## config.mk

```make
export PLATFORM = ihp-sg13g2
export DESIGN_NAME = panel_power_sequencer
export DESIGN_NICKNAME = d
export VERILOG_FILES = /design/src/rtl/panel_power_sequencer.sv
export SDC_FILE = /design/constraint.sdc
export NUM_CORES = 1
export LEC_CHECK = 0
export ABC_CLOCK_PERIOD_IN_PS = 1550
export BUFFER_PORTS_ARGS = -buffer_cell sg13g2_buf_1
export CAP_MARGIN = 10
export CORE_MARGIN = 20
export CORE_UTILIZATION = 45
export CTS_CLUSTER_DIAMETER = 40
export CTS_CLUSTER_SIZE = 6
export DETAILED_ROUTE_END_ITERATION = 10
export PLACE_DENSITY = 0.66
export SYNTH_ARGS = -nofsm -noshare
export SYNTH_HDL_FRONTEND = slang
export SYNTH_SLANG_ARGS = --single-unit
```

## constraint.sdc

```tcl
create_clock -name LPC_CLK33M_GMUX -period 1.55 [get_ports LPC_CLK33M_GMUX]
set_clock_uncertainty 0.1 [all_clocks]
set_input_delay 0.2325 -clock LPC_CLK33M_GMUX [delete_from_list [all_inputs] [get_ports LPC_CLK33M_GMUX]]
set_output_delay 0.2325 -clock LPC_CLK33M_GMUX [all_outputs]
set_load 0.005 [all_outputs]
```

## src/rtl/panel_power_sequencer.sv

```systemverilog
// Internal LCD panel power sequencer: orders panel power, LVDS drive and backlight
// with tick-based delays, and enforces a minimum off time before re-power.
module panel_power_sequencer #(
  parameter int CLK_DIV    = 33000,
  parameter int T_PWR_LVDS = 10,
  parameter int T_LVDS_BKL = 200,
  parameter int T_BKL_LVDS = 200,
  parameter int T_LVDS_PWR = 10,
  parameter int T_OFF_MIN  = 500,
  parameter int TW         = 10
) (
  input  logic       LPC_CLK33M_GMUX,
  input  logic       GMUX_RST,
  input  logic       LVDS_IG_PANEL_PWR,
  input  logic       LVDS_IG_BKL_ON,
  output logic       LCD_PWR_EN,
  output logic       LVDS_OUT_EN,
  output logic       LCD_BKLT_EN,
  output logic [2:0] SEQ_STATE,
  output logic       SEQ_BUSY
);

  localparam int PW = (CLK_DIV > 1) ? $clog2(CLK_DIV) : 1;

  typedef enum logic [2:0] {
    S_OFF       = 3'd0,
    S_PWR_UP    = 3'd1,
    S_LVDS_ON   = 3'd2,
    S_BKL_ON    = 3'd3,
    S_BKL_DOWN  = 3'd4,
    S_LVDS_DOWN = 3'd5,
    S_OFF_HOLD  = 3'd6,
    S_BAD       = 3'd7
  } state_e;

  state_e          state_q, state_d;
  logic [1:0]      preq_sync_q, breq_sync_q;
  logic [PW-1:0]   pre_q;
  logic [TW-1:0]   tcnt_q;
  logic            pwr_q, lvds_q, bkl_q, busy_q;
  logic            preq, breq, tick;
  logic [TW:0]     tnow;
  logic            el_pwr_lvds, el_lvds_bkl, el_bkl_lvds, el_lvds_pwr, el_off_min;

  assign preq = preq_sync_q[1];
  assign breq = breq_sync_q[1];
  assign tick = (pre_q == PW'(CLK_DIV - 1));

  // Look ahead by the current tick so a state is left exactly T*CLK_DIV cycles after entry.
  assign tnow        = {1'b0, tcnt_q} + (TW+1)'(tick);
  assign el_pwr_lvds = (tnow >= (TW+1)'(T_PWR_LVDS));
  assign el_lvds_bkl = (tnow >= (TW+1)'(T_LVDS_BKL));
  assign el_bkl_lvds = (tnow >= (TW+1)'(T_BKL_LVDS));
  assign el_lvds_pwr = (tnow >= (TW+1)'(T_LVDS_PWR));
  assign el_off_min  = (tnow >= (TW+1)'(T_OFF_MIN));

  always_ff @(posedge LPC_CLK33M_GMUX) begin
    if (GMUX_RST) begin
      preq_sync_q <= '0;
      breq_sync_q <= '0;
    end else begin
      preq_sync_q <= {preq_sync_q[0], LVDS_IG_PANEL_PWR};
      breq_sync_q <= {breq_sync_q[0], LVDS_IG_BKL_ON};
    end
  end

  always_comb begin
    state_d = state_q;
    case (state_q)
      S_OFF:       if (preq) state_d = S_PWR_UP;
      S_PWR_UP:    if (!preq) state_d = S_OFF_HOLD;
                   else if (el_pwr_lvds) state_d = S_LVDS_ON;
      S_LVDS_ON:   if (!preq) state_d = S_LVDS_DOWN;
                   else if (breq && el_lvds_bkl) state_d = S_BKL_ON;
      S_BKL_ON:    if (!breq || !preq) state_d = S_BKL_DOWN;
      S_BKL_DOWN:  if (el_bkl_lvds) state_d = preq ? S_LVDS_ON : S_LVDS_DOWN;
      S_LVDS_DOWN: if (el_lvds_pwr) state_d = S_OFF_HOLD;
      S_OFF_HOLD:  if (el_off_min) state_d = S_OFF;
      default:     state_d = S_OFF_HOLD;
    endcase
  end

  always_ff @(posedge LPC_CLK33M_GMUX) begin
    if (GMUX_RST || (state_d != state_q)) begin
      pre_q  <= '0;
      tcnt_q <= '0;
    end else begin
      pre_q <= tick ? '0 : pre_q + PW'(1);
      if (tick && (tcnt_q != '1)) tcnt_q <= tcnt_q + TW'(1);
    end
  end

  // Outputs are registered from the next state so they track state_q exactly.
  always_ff @(posedge LPC_CLK33M_GMUX) begin
    if (GMUX_RST) begin
      state_q <= S_OFF;
      pwr_q   <= 1'b0;
      lvds_q  <= 1'b0;
      bkl_q   <= 1'b0;
      busy_q  <= 1'b0;
    end else begin
      state_q <= state_d;
      pwr_q   <= 1'b0;
      lvds_q  <= 1'b0;
      bkl_q   <= 1'b0;
      busy_q  <= 1'b0;
      case (state_d)
        S_PWR_UP:    begin pwr_q <= 1'b1; busy_q <= 1'b1; end
        S_LVDS_ON:   begin pwr_q <= 1'b1; lvds_q <= 1'b1; end
        S_BKL_ON:    begin pwr_q <= 1'b1; lvds_q <= 1'b1; bkl_q <= 1'b1; end
        S_BKL_DOWN:  begin pwr_q <= 1'b1; lvds_q <= 1'b1; busy_q <= 1'b1; end
        S_LVDS_DOWN: begin pwr_q <= 1'b1; busy_q <= 1'b1; end
        S_OFF_HOLD:  busy_q <= 1'b1;
        default:     ;
      endcase
    end
  end

  assign LCD_PWR_EN  = pwr_q;
  assign LVDS_OUT_EN = lvds_q;
  assign LCD_BKLT_EN = bkl_q;
  assign SEQ_STATE   = state_q;
  assign SEQ_BUSY    = busy_q;

endmodule

```

## Word-level counts from Yosys, hierarchy flattened

Cells that the tools add are included.
W data, S select, Z words.

- Register bits: 37
- Bits in latches: 0
- RAM bits: 0
- Memory bits (read-only): 0
- Input bits: 4
- Output and inout bits: 7
- Word-level logic and storage cells: 56
- Memories: 0

- $add $sub $neg: 3
- $mul: 0
- Divide/modulo/power cells: 0
- $lt $le $gt $ge: 3
- Equality and inequality tests: 15
- Shift operators: 0
- Mux-type cells: 15
- Bitwise logic cells: 0
- Reductions and logical operators: 11

Operators by type and width:

| kind | count |
|---|---|
| $mux W3 | 10 |
| $pmux W3 S7 | 1 |
| $eq A3 B3 Y1 const B | 6 |
| $add A16 B1 Y16 const B | 1 |
| $eq A16 B16 Y1 const B | 1 |
| $eq A3 B2 Y1 const B | 4 |
| $add A10 B1 Y11 | 1 |
| $ge A11 B4 Y1 const B | 1 |
| $ge A11 B8 Y1 const B | 1 |
| $ge A11 B9 Y1 const B | 1 |
| $add A10 B1 Y10 const B | 1 |
| $ne A10 B10 Y1 const B | 1 |
| $eq A3 B1 Y1 const B | 2 |
| $reduce_or A5 Y1 | 1 |
| $mux W1 | 4 |
| $reduce_or A4 Y1 | 1 |
| $logic_not A3 Y1 | 1 |
| $ne A3 B3 Y1 | 1 |
| $reduce_or A3 Y1 | 1 |
| $logic_and A1 B1 Y1 | 2 |
| $logic_not A1 Y1 | 2 |
| $logic_or A1 B1 Y1 | 2 |
| $reduce_or A2 Y1 | 1 |

## Logic depth before layout (Yosys ltp)

Gate-level depths: netlist (run 1).

- Depth in word-level cells: 10
- Depth in mapped cells: 11
- Depth with buffers taken out: 8

## Worst setup path before layout (run 1)

Ideal clock, no wire load.

- Path type: register to register
- Start: register pre_q[14]
- End: register tcnt_q[2]
- Setup time: 0.138 ns
- Arrival time: 1.341 ns
- Required time: 1.312 ns
- Setup slack: -0.029 ns
- Stages on the path, launching flop included: 12
- Path buffers: 3
- Period minus slack after synthesis: 1.579 ns
- Cell sequence: dfrbpq_1 nand2b_2 nor4_2 and2_1 buf_4 a221oi_1 nor3_2 o21ai_1 a21o_1 buf_4 buf_8 a221oi_1

- Longest elaborated chain between the ends: 9
- Elaborated cells on any way between the ends: 17
- Those cells by class: 1 x add/sub; 3 x order compare; 2 x eq/ne; 8 x mux; 3 x reduce/logical

RTL lines:

| what | RTL line | text |
|---|---|---|
| start, declared | 38 | `logic [PW-1:0] pre_q;` |
| start signal, assigned | 88 | `pre_q <= tick ? '0 : pre_q + PW'(1);` |
| $eq A16 B16 Y1 (*) | 47 | `assign tick = (pre_q == PW'(CLK_DIV - 1));` |
| $add A10 B1 Y11 | 50 | `assign tnow = {1'b0, tcnt_q} + (TW+1)'(tick);` |
| $ge A11 B8 Y1 | 52, 53 |  |
| $logic_and A1 B1 Y1 | 74 | `else if (breq && el_lvds_bkl) state_d = S_BKL_ON;` |
| $mux W3 | 74 |  |
| $mux W3 | 73 | `S_LVDS_ON: if (!preq) state_d = S_LVDS_DOWN;` |
| $pmux W3 S7 | 69 | `case (state_q)` |
| $ne A3 B3 Y1 | 84 | `if (GMUX_RST \|\| (state_d != state_q)) begin` |
| $logic_or A1 B1 Y1 | 84 |  |
| end signal, assigned | 89 | `if (tick && (tcnt_q != '1)) tcnt_q <= tcnt_q + TW'(1);` |
| end, declared | 39 | `logic [TW-1:0] tcnt_q;` |

Mark *: on every way between the ends. The rest lies on a longest branch, timed or not.
A chain may end at the register's enable or synchronous reset.

## Worst setup path after layout (run 1)

- Start: register pre_q[13]
- End: register tcnt_q[2]

Same word-level chain as after synthesis.

==> impl_metrics.toml, run 1 <==
[detailed_routing]
postRouteAntennaNets = 0
vias_per_cell = 5.223
drc = 0
drt_pass1_iterations = 4
wl_per_cell_um = 18.07
via_count = 1781
totalWireLength_um = 6162
drt-initial-drc-count = 96

[synth]
synth.area.top_cells = "dfrbpq_1 (50%), nor2_1 (5.6%), xor2_1 (3.6%)"
yosys_warnings = 1
synth_seq_cells = 37
yosysTopAreaCell = "dfrbpq_1"
syn_avg_cell_area_um2 = 16.85
seq_area_frac_synth = 0.4958
synth.cell_area_mm2 = 0.003656
syn_inst = 217
ys.flop_type = "dfrbpq_1"
yosysMostFrequentCell = "dfrbpq_1"
synth_cell_type_count = 31
synthTopCellsByCount = "dfrbpq_1 (37), nor2_1 (28), and2_1 (13)"
synth_top_area_share = 0.4958

[cts]
cts.clk_slew.worst_paths_ps = 40
h-tree-depth = 3
cts-root-buf = "buf_4"
cts_tree = "done"
clock_path_buffers = 2
hold_buffers = 0
numCtsBuffers = 9
clock-sinks = 37
clock_latency_ps = 230

[setup_path]
critPathTopFamily = "simple AND/OR/NAND/NOR gates"
path_cells = "nand2b_2, nor4_2, and2_1, a221oi_1, o21ai_1, nand3b_1, a21o_2, buf_8, a221oi_1"
worst-setup-path-type = "reg -> reg"
path_depth = 9
worst-path-max-fanout = 8
path_buf_inv = 1
startpoint_type = "flip-flop"
cpPeakStageDelay_ps = 210
endpoint_kind = "flip-flop"
crit_top_cell = "a221oi_1"
cp.arrival_ps = 1680
cp_slowest_cell = "nor4_2"
cp_data_required_time_ps = 1530
reg2reg_depth = 9

[min_path]
hold_path_class = "in -> reg"
min_path_cells = 2

[global_routing]
grt_usage = 0.05207
grt_overflow = 0
grt_max_degree = 9
antenna_found_initial = 0
grt_pass1_wl_um = 10210
grt_pass1_vias = 1857

[cells_and_area]
antennaDiodeCount = 0
stdcell_count = 341
final_layout_size_suffix_gt1_frac = 0.1789
area_delta_synth_final_pct = 30.57
final_core_util = 0.6117
final_nets = 341

[timing]
worst_pin_slew_ps = 270.2
post-route-period-util = 1.094
fin_crit_ps = 1695
slew_headroom = 0.8922
rsz0062_at_grt = "true"
hold_viol_final = 0
setup_violations = 33
fanout_violations = 0
fin_ws_ps = -145.2
max_freq_ghz = 0.5899
holdWs_ps = 52.12
slew_violations = 0

[placement]
dp.cells = 321
routabilityCongestion = 0.4729
preCtsSetupSlack_ps = -147.8
io_buffers = 10
dpl.hpwl_um = 4529

[floorplanning]
core_region_area_mm2 = 0.007804
fp.dieW_um = 130.1
nWellTaps = 0
die_area_mm2 = 0.01694
start_util = 0.4685
rows = 23
die_h_um = 130.1
io_pins = 11

[power_and_ir_drop]
sequentialPowerShare = 0.569
power_density_mw_per_mm2 = 529.8
swShare = 0.2355
peakVddDrop_mv = 2.989
netSwitchingPower_w = 0.0005957
leakage_nw = 204.2
pwr-share-clk = 0.186
internal-power_w = 0.001933
combPwrFrac = 0.244

[status]
violations = "negative setup slack"
status = "finished, violations left"

[run]
drv_cap = 0
-- power by group through the flow --
stage / Combinational, W / Sequential [W] / Clock (W)
final: 0.000618 / 0.00144 / 0.000472
after global routing: 0.000673 / 0.00144 / 0.000528
after CTS: 0.000554 / 0.00144 / 0.000485
after detailed placement: 0.000491 / 0.00146 / 0
after global placement: 0.000485 / 0.00146 / 0
after floorplan: 0.000326 / 0.00147 / 0
-- final timing paths --
path	startpoint	endpoint	slack, ps
hold reg to reg	breq_sync_q[0]	breq_sync_q[1]	160
setup reg to reg	pre_q[13]	tcnt_q[2]	-150
setup / recovery	pre_q[13]	tcnt_q[2]	-150
hold / removal	LVDS_IG_BKL_ON	breq_sync_q[0]	50
-- metal layers --
layer / GRT usage / routed length (µm) / vias to the layer above
Metal1: - / - / 990
Metal2: 0.1323 / 3426 / 781
Metal3: 0.08246 / 2702 / 10
Metal4: 0 / 33 / 0
Metal5: 0 / 0 / -
-- state kept, by name, indices dropped and copies added, names as in the netlist --
| register | count |
|---|---|
| SEQ_BUSY | 1 |
| tcnt_q | 10 |
| preq_sync_q | 2 |
| LCD_BKLT_EN | 1 |
| pre_q | 16 |
| LCD_PWR_EN | 1 |
| breq_sync_q | 2 |
| LVDS_OUT_EN | 1 |
| SEQ_STATE | 3 |
-- metrics by stage --
step	TNS [ps]	cell area [µm²]	total power, W
finish	-3184	4774	0.002529
global route	-5736	4774	0.002645
CTS	-2769	4681	0.002479
detailed placement	-3683	4393	0.001948
global placement	-3605	4393	0.001941
floorplan	-9.118	3923	0.001793
-- cell families (layout without fill, tap and decap cells) --
| family | after synthesis | after routing | share of synthesized area |
|---|---|---|---|
| compound gates | 30 | 30 | 0.08685 |
| xor+xnor | 17 | 17 | 0.06749 |
| buf+inv | 15 | 103 | 0.03672 |
| flops | 37 | 37 | 0.4958 |
| other cells | 1 | 37 | 0.001985 |
| simple gates | 117 | 117 | 0.3112 |
-- placed cells by master, fill, tap and decap left out, drive strengths merged --
master and count:
buf 92, tiehi 37, dfrbpq 37, nor2 28, nor3 14, and2 13
a21oi 12, inv 11, nand3 10, nand2 10, xor2 9, o21ai 8
xnor2 8, and4 7, or2 7, nand4 6, nor2b 6, a221oi 5
a21o 5, nor4 5, and3 4, nand2b 4, nand3b 2, or3 1
-- timing repair --
item | in CTS | in global routing
pin swaps | 23 | 30
resized for setup | 16 | 20
setup endpoints to repair | 32 | 33
setup buffers | 5 | 2
-- worst reg2reg max path: cells and delay by family (launching register included) --
family	cells	stage delay, ps
flip-flops	1	190
buffers and inverters	1	120
AO/OA/AOI/OAI	4	570
AND/OR/NAND/NOR	4	580
-- cell type report --
| type | count | area [µm²] |
|---|---|---|
| multi-input cells | 164 | 1827 |
| fillers | 443 | 3030 |
| clock buffers | 12 | 152.4 |
| clock inverters | 3 | 16.33 |
| inverters | 8 | 43.55 |
| tie cells | 37 | 268.5 |
| flip-flops and latches | 37 | 1820 |
| repair buffers | 80 | 645.9 |
No activity file was read; power rests on OpenSTA's default activity.
==> inputs of run 2 (changes only) <==
--- a/config.mk
+++ b/config.mk
@@ -13,7 +13,8 @@
 export CTS_CLUSTER_DIAMETER = 40
 export CTS_CLUSTER_SIZE = 6
 export DETAILED_ROUTE_END_ITERATION = 10
-export PLACE_DENSITY = 0.66
+export PLACE_DENSITY = 0.76
+export SKIP_CTS_REPAIR_TIMING = 1
 export SYNTH_ARGS = -nofsm -noshare
 export SYNTH_HDL_FRONTEND = slang
 export SYNTH_SLANG_ARGS = --single-unit
==> impl_metrics.toml, run 2 (synthesis results as in run 1) <==
[status]
status = "finished, violations left"
violations = "negative setup slack"

[min_path]
min_path_cells = 2
worstHoldEndpoint = "breq_sync_q[0]"
hold_start = "LVDS_IG_BKL_ON"
hold_path_class = "in -> reg"

[cells_and_area]
largest_register_ff_count = 16
seq_area_mm2 = 0.001823
num-fill-cells = 417
mostFrequentLayoutCells = "buf_1 (75), tiehi (37), dfrbpq_1 (31), nor2_2 (15), nor2_1 (13)"
regMostFlops = "pre_q"
layout_commonest_cell = "buf_1"
stdcell_count = 341
multi_input_area_mm2 = 0.001811
area_delta_synth_final_pct = 30.02
final_nets = 341
antennaDiodeCount = 0
final_layout_size_suffix_gt1_frac = 0.1701

[timing]
rsz0062_at_grt = "true"
max_freq_ghz = 0.5993
slew_headroom = 0.8969
fin_ws_ps = -118.7
slew_violations = 0
fin_crit_ps = 1669
post-route-period-util = 1.077
holdWs_ps = 40.45
fanout_violations = 0
hold_viol_final = 0
setup_violations = 33
worst_pin_slew_ps = 258.5

[power_and_ir_drop]
netSwitchingPower_w = 0.0005744
p_total_w = 0.002500
internal-power_w = 0.001926
leakage_nw = 209.8
swShare = 0.2297
combPwrFrac = 0.235
power_density_mw_per_mm2 = 526.0
peakVddDrop_mv = 4.853
pwr-share-clk = 0.189
sequentialPowerShare = 0.576

[floorplanning]
die_area_mm2 = 0.01694
start_util = 0.4685
core_region_area_mm2 = 0.007804
rows = 23
fp.dieW_um = 130.1
io_pins = 11
nWellTaps = 0
die_h_um = 130.1

[setup_path]
cp.arrival_ps = 1680
r2r_slack_ps = -120
reg2reg_depth = 9
worst-setup-path-type = "reg -> reg"
endpoint_kind = "flip-flop"
reg2reg_to = "pre_q[3]"
worst-path-max-fanout = 8
startpoint_type = "flip-flop"
reg2reg_from = "pre_q[3]"
cp_data_required_time_ps = 1560

[placement]
dp.cells = 320
io_buffers = 10
routabilityCongestion = 0.4726
dpl.hpwl_um = 4412

[detailed_routing]
via_count = 1787
totalWireLength_um = 5941
wl_per_cell_um = 17.42
drc = 0
vias_per_cell = 5.240
drt-initial-drc-count = 91
drt_pass1_iterations = 4
postRouteAntennaNets = 0

[run]
drv_cap = 0

[cts]
clock_latency_ps = 230
cts.clk_slew.worst_paths_ps = 50
h-tree-depth = 3
numCtsBuffers = 9
cts_tree = "done"
clock-sinks = 37
clock_path_buffers = 2
cts-root-buf = "buf_4"

[global_routing]
grt_pass1_wl_um = 9856
grt_overflow = 0
grt_max_degree = 9
grt_usage = 0.05095
grt_pass1_vias = 1810
antenna_found_initial = 0
==> run 2: stage by stage <==
step	setup TNS, ps	instance area (µm²)	util	worst slack [ps]
detailed placement	-2838	4384	0.5617	-137.3
floorplan	-9.118	3923	-	-9.118
global placement	-1928	4384	0.5617	-96.19
global route	-5131	4754	0.6092	-197.5
CTS	-3174	4552	0.5834	-149.4
finish	-2941	4754	0.6092	-118.7
==> run 2: routing by layer <==
metal	share of wire	track usage	wire [µm]
Metal2	0.56	0.1357	3334
Metal5	0	0	0
Metal4	0.016	0	97
Metal3	0.42	0.07610	2510
==> run 2: how the worst max path moves through the flow <==
stage                        to  cells after the start  slack [ps]  startpoint
floorplan            LCD_PWR_EN                      9          -9   tcnt_q[3]
global placement       pre_q[3]                      9        -100    pre_q[3]
detailed placement     pre_q[3]                      9        -140   pre_q[13]
global route        LVDS_OUT_EN                     10        -200    pre_q[3]
finish                 pre_q[3]                      9        -120    pre_q[3]
CTS                    pre_q[3]                      9        -150   pre_q[13]
==> run 2: power by group through the flow <==
stage / clock network (W) / logic [W] / registers (W)
floorplan: 0 / 0.000326 / 0.00147
global placement: 0 / 0.000470 / 0.00145
detailed placement: 0 / 0.000479 / 0.00146
CTS: 0.000487 / 0.000480 / 0.00144
global route: 0.000521 / 0.000647 / 0.00145
finish: 0.000473 / 0.000588 / 0.00144
==> run 2: cell type report <==
cell class                 instances  area share
sequential                        37      0.3836
multi-input combinational        164      0.3809
timing repair buffer              80      0.1344
tie                               37     0.05649
clock buffer                      12     0.03206
inverter                           8    0.009160
clock inverter                     3    0.003435
==> run 2: worst max-delay path, stage by stage (launching register included) <==
cell,delay [ps]
dfrbpq_2,190
or2_1,110
nor4_2,210
nand3_1,180
a221oi_1,200
or2_1,130
a21o_1,100
a21o_2,170
buf_8,120
nor3_2,40
==> inputs of run 3 (changes only) <==
--- a/config.mk
+++ b/config.mk
@@ -5,15 +5,17 @@
 export SDC_FILE = /design/constraint.sdc
 export NUM_CORES = 1
 export LEC_CHECK = 0
+export ABC_AREA = 1
 export ABC_CLOCK_PERIOD_IN_PS = 1550
 export BUFFER_PORTS_ARGS = -buffer_cell sg13g2_buf_1
 export CAP_MARGIN = 10
+export CORE_ASPECT_RATIO = 0.5
 export CORE_MARGIN = 20
 export CORE_UTILIZATION = 45
 export CTS_CLUSTER_DIAMETER = 40
 export CTS_CLUSTER_SIZE = 6
 export DETAILED_ROUTE_END_ITERATION = 10
-export PLACE_DENSITY = 0.76
+export PLACE_DENSITY = 0.75
 export SKIP_CTS_REPAIR_TIMING = 1
 export SYNTH_ARGS = -nofsm -noshare
 export SYNTH_HDL_FRONTEND = slang
==> impl_metrics.toml, run 3 <==
[status]
status = "finished, violations left"
violations = "negative setup slack"

[cts]
clock-sinks = 37
cts_tree = "done"
cts.clk_slew.worst_paths_ps = 30
clock_latency_ps = 170
cts-root-buf = "buf_8"
h-tree-depth = 3
clock_path_buffers = 2
numCtsBuffers = 9

[cells_and_area]
layout_commonest_cell = "buf_1"
area_delta_synth_final_pct = 36.88
antennaDiodeCount = 0
stdcell_count = 485
final_nets = 484
mostFrequentLayoutCells = "buf_1 (113), nand2_1 (48), tiehi (37), inv_1 (35), nor2_1 (35)"
final_layout_size_suffix_gt1_frac = 0.2247
largest_register_ff_count = 16
design_area_mm2 = 0.005953
regMostFlops = "pre_q"

[placement]
dp.cells = 457
preCtsSetupSlack_ps = -511.5
io_buffers = 10
routabilityCongestion = 0.4949
post_dp_cell_area_mm2 = 0.005367
dpl.hpwl_um = 6223

[setup_path]
critPathTopFamily = "simple AND/OR/NAND/NOR gates"
path_cells = "inv_2, nor2_2, buf_1, nand3_1, buf_2, nor2_2, nor2b_1, a21oi_1, nor2_2, nand2_2, nand2_2, buf_1, nand3_1, nand3_1, nand2_1, nand3_1, buf_8, buf_16, nor3_2"
reg2reg_depth = 19
reg2reg_from = "pre_q[5]"
cpPeakStageDelay_ps = 190
cp_data_required_time_ps = 1490
crit_top_cell = "nand3_1"
endpoint_kind = "flip-flop"
worst-path-max-fanout = 6
worst-setup-path-type = "reg -> reg"
startpoint_type = "flip-flop"
cp.arrival_ps = 2040
r2r_slack_ps = -550
cp_slowest_cell = "dfrbpq_2"
reg2reg_to = "pre_q[1]"
path_buf_inv = 6

[timing]
setup_violations = 33
hold_viol_final = 0
fanout_violations = 0
fin_crit_ps = 2099
worst_pin_slew_ps = 217.8
max_freq_ghz = 0.4764
fin_ws_ps = -548.9
slew_headroom = 0.9131
slew_violations = 0
rsz0062_at_grt = "true"
post-route-period-util = 1.354

[power_and_ir_drop]
leakage_nw = 221.4
p_total_w = 0.002266
swShare = 0.1691
internal-power_w = 0.001883
combPwrFrac = 0.082
netSwitchingPower_w = 0.0003831
sequentialPowerShare = 0.592
peakVddDrop_mv = 5.557
pwr-share-clk = 0.326
power_density_mw_per_mm2 = 380.6

[global_routing]
busiest_layer = "Metal2"
grt_overflow = 0
globalRoutemetal3Util = 0.09731
use_metal4 = 0
grtUsagemetal2 = 0.1390
grt_usage = 0.05805
grt_pass1_wl_um = 13140
grt_max_degree = 9
grt_pass1_vias = 2385
antenna_found_initial = 0

[synth]
synthTopCellsByCount = "nand2_1 (65), nor2_1 (43), dfrbpq_1 (37)"
synth-compound-area-share = 0.04629
seq_area_frac_synth = 0.4168
synth_xor_area_frac = 0.05340
syn_avg_cell_area_um2 = 13.81
synth_comb_area_leader = "simple AND/OR/NAND/NOR gates"
synth_top_area_share = 0.4168
synth.cell_area_mm2 = 0.004349
yosysTopAreaCell = "dfrbpq_1"
synth-simple-area-share = 0.4022
yosysMostFrequentCell = "nand2_1"
synth.area.mux_share = 0
synth.area.top_cells = "dfrbpq_1 (42%), nand2_1 (11%), nor2_1 (7.2%)"
ys.flop_type = "dfrbpq_1"
yosys_warnings = 1
synth_cell_type_count = 25
synth_seq_cells = 37
syn_inst = 315

[floorplanning]
core_region_area_mm2 = 0.008914
rows = 17
start_util = 0.4879
fp.dieW_um = 179.0
io_pins = 11
die_h_um = 109.5
die_area_mm2 = 0.01961
nWellTaps = 0

[detailed_routing]
via_count = 2478
vias_per_cell = 5.109
totalWireLength_um = 8560
wl_per_cell_um = 17.65
drc = 0
drt_pass1_iterations = 4
postRouteAntennaNets = 0
drt-initial-drc-count = 185

[min_path]
min_path_cells = 2
hold_path_class = "in -> reg"
hold_start = "LVDS_IG_PANEL_PWR"
worstHoldEndpoint = "preq_sync_q[0]"

[run]
drv_cap = 0
run 3: how the worst max path moves through the flow:
stage                           end  slack (ps)     start  cells past startpoint
final                      pre_q[1]        -550  pre_q[5]                     19
after global routing       pre_q[1]        -730  pre_q[0]                     18
after CTS                 pre_q[11]        -530  pre_q[2]                     18
after detailed placement  pre_q[11]        -510  pre_q[2]                     18
after global placement     pre_q[2]        -400  pre_q[2]                     18
after floorplan            pre_q[0]        -330  pre_q[0]                     19
run 3: area by class of cell:
class / instances / area, µm²
sequential: 37 / 1825
clock buffer: 13 / 241.3
timing repair buffer: 124 / 1041
tie: 37 / 268.5
multi-input combinational: 234 / 2346
inverter: 37 / 214.1
clock inverter: 3 / 16.33
fill: 447 / 2961
run 3: through the flow:
step                      setup TNS (ps)    util  hold slack, ps
after floorplan                    -8432       -           146.4
after global placement            -11200  0.6021           149.7
after detailed placement          -13890  0.6021           151.7
after CTS                         -14320  0.6310           95.67
after global routing              -21470  0.6678           91.08
final                             -15640  0.6678           105.0
run 3: metal layers:
layer	vias up	routed length, µm
Metal2	1072	4706
Metal5	-	16
Metal3	86	3447
Metal1	1318	-
Metal4	2	390
run 3: kinds of logic after synthesis:
kind of cell           after synthesis
XOR/XNOR                            16
buffers and inverters               43
AO/OA/AOI/OAI                       20
other                                1
AND/OR/NAND/NOR                    198
flip-flops                          37
run 3: power by group through the flow:
stage          Combinational, W  Clock [W]  Sequential, W
3_3_place_gp           0.000143          0        0.00135
5_1_grt                0.000204   0.000791        0.00134
6_report               0.000186   0.000739        0.00134
3_5_place_dp           0.000151          0        0.00135
2_1_floorplan          0.000112          0        0.00135
4_1_cts                0.000151   0.000751        0.00134
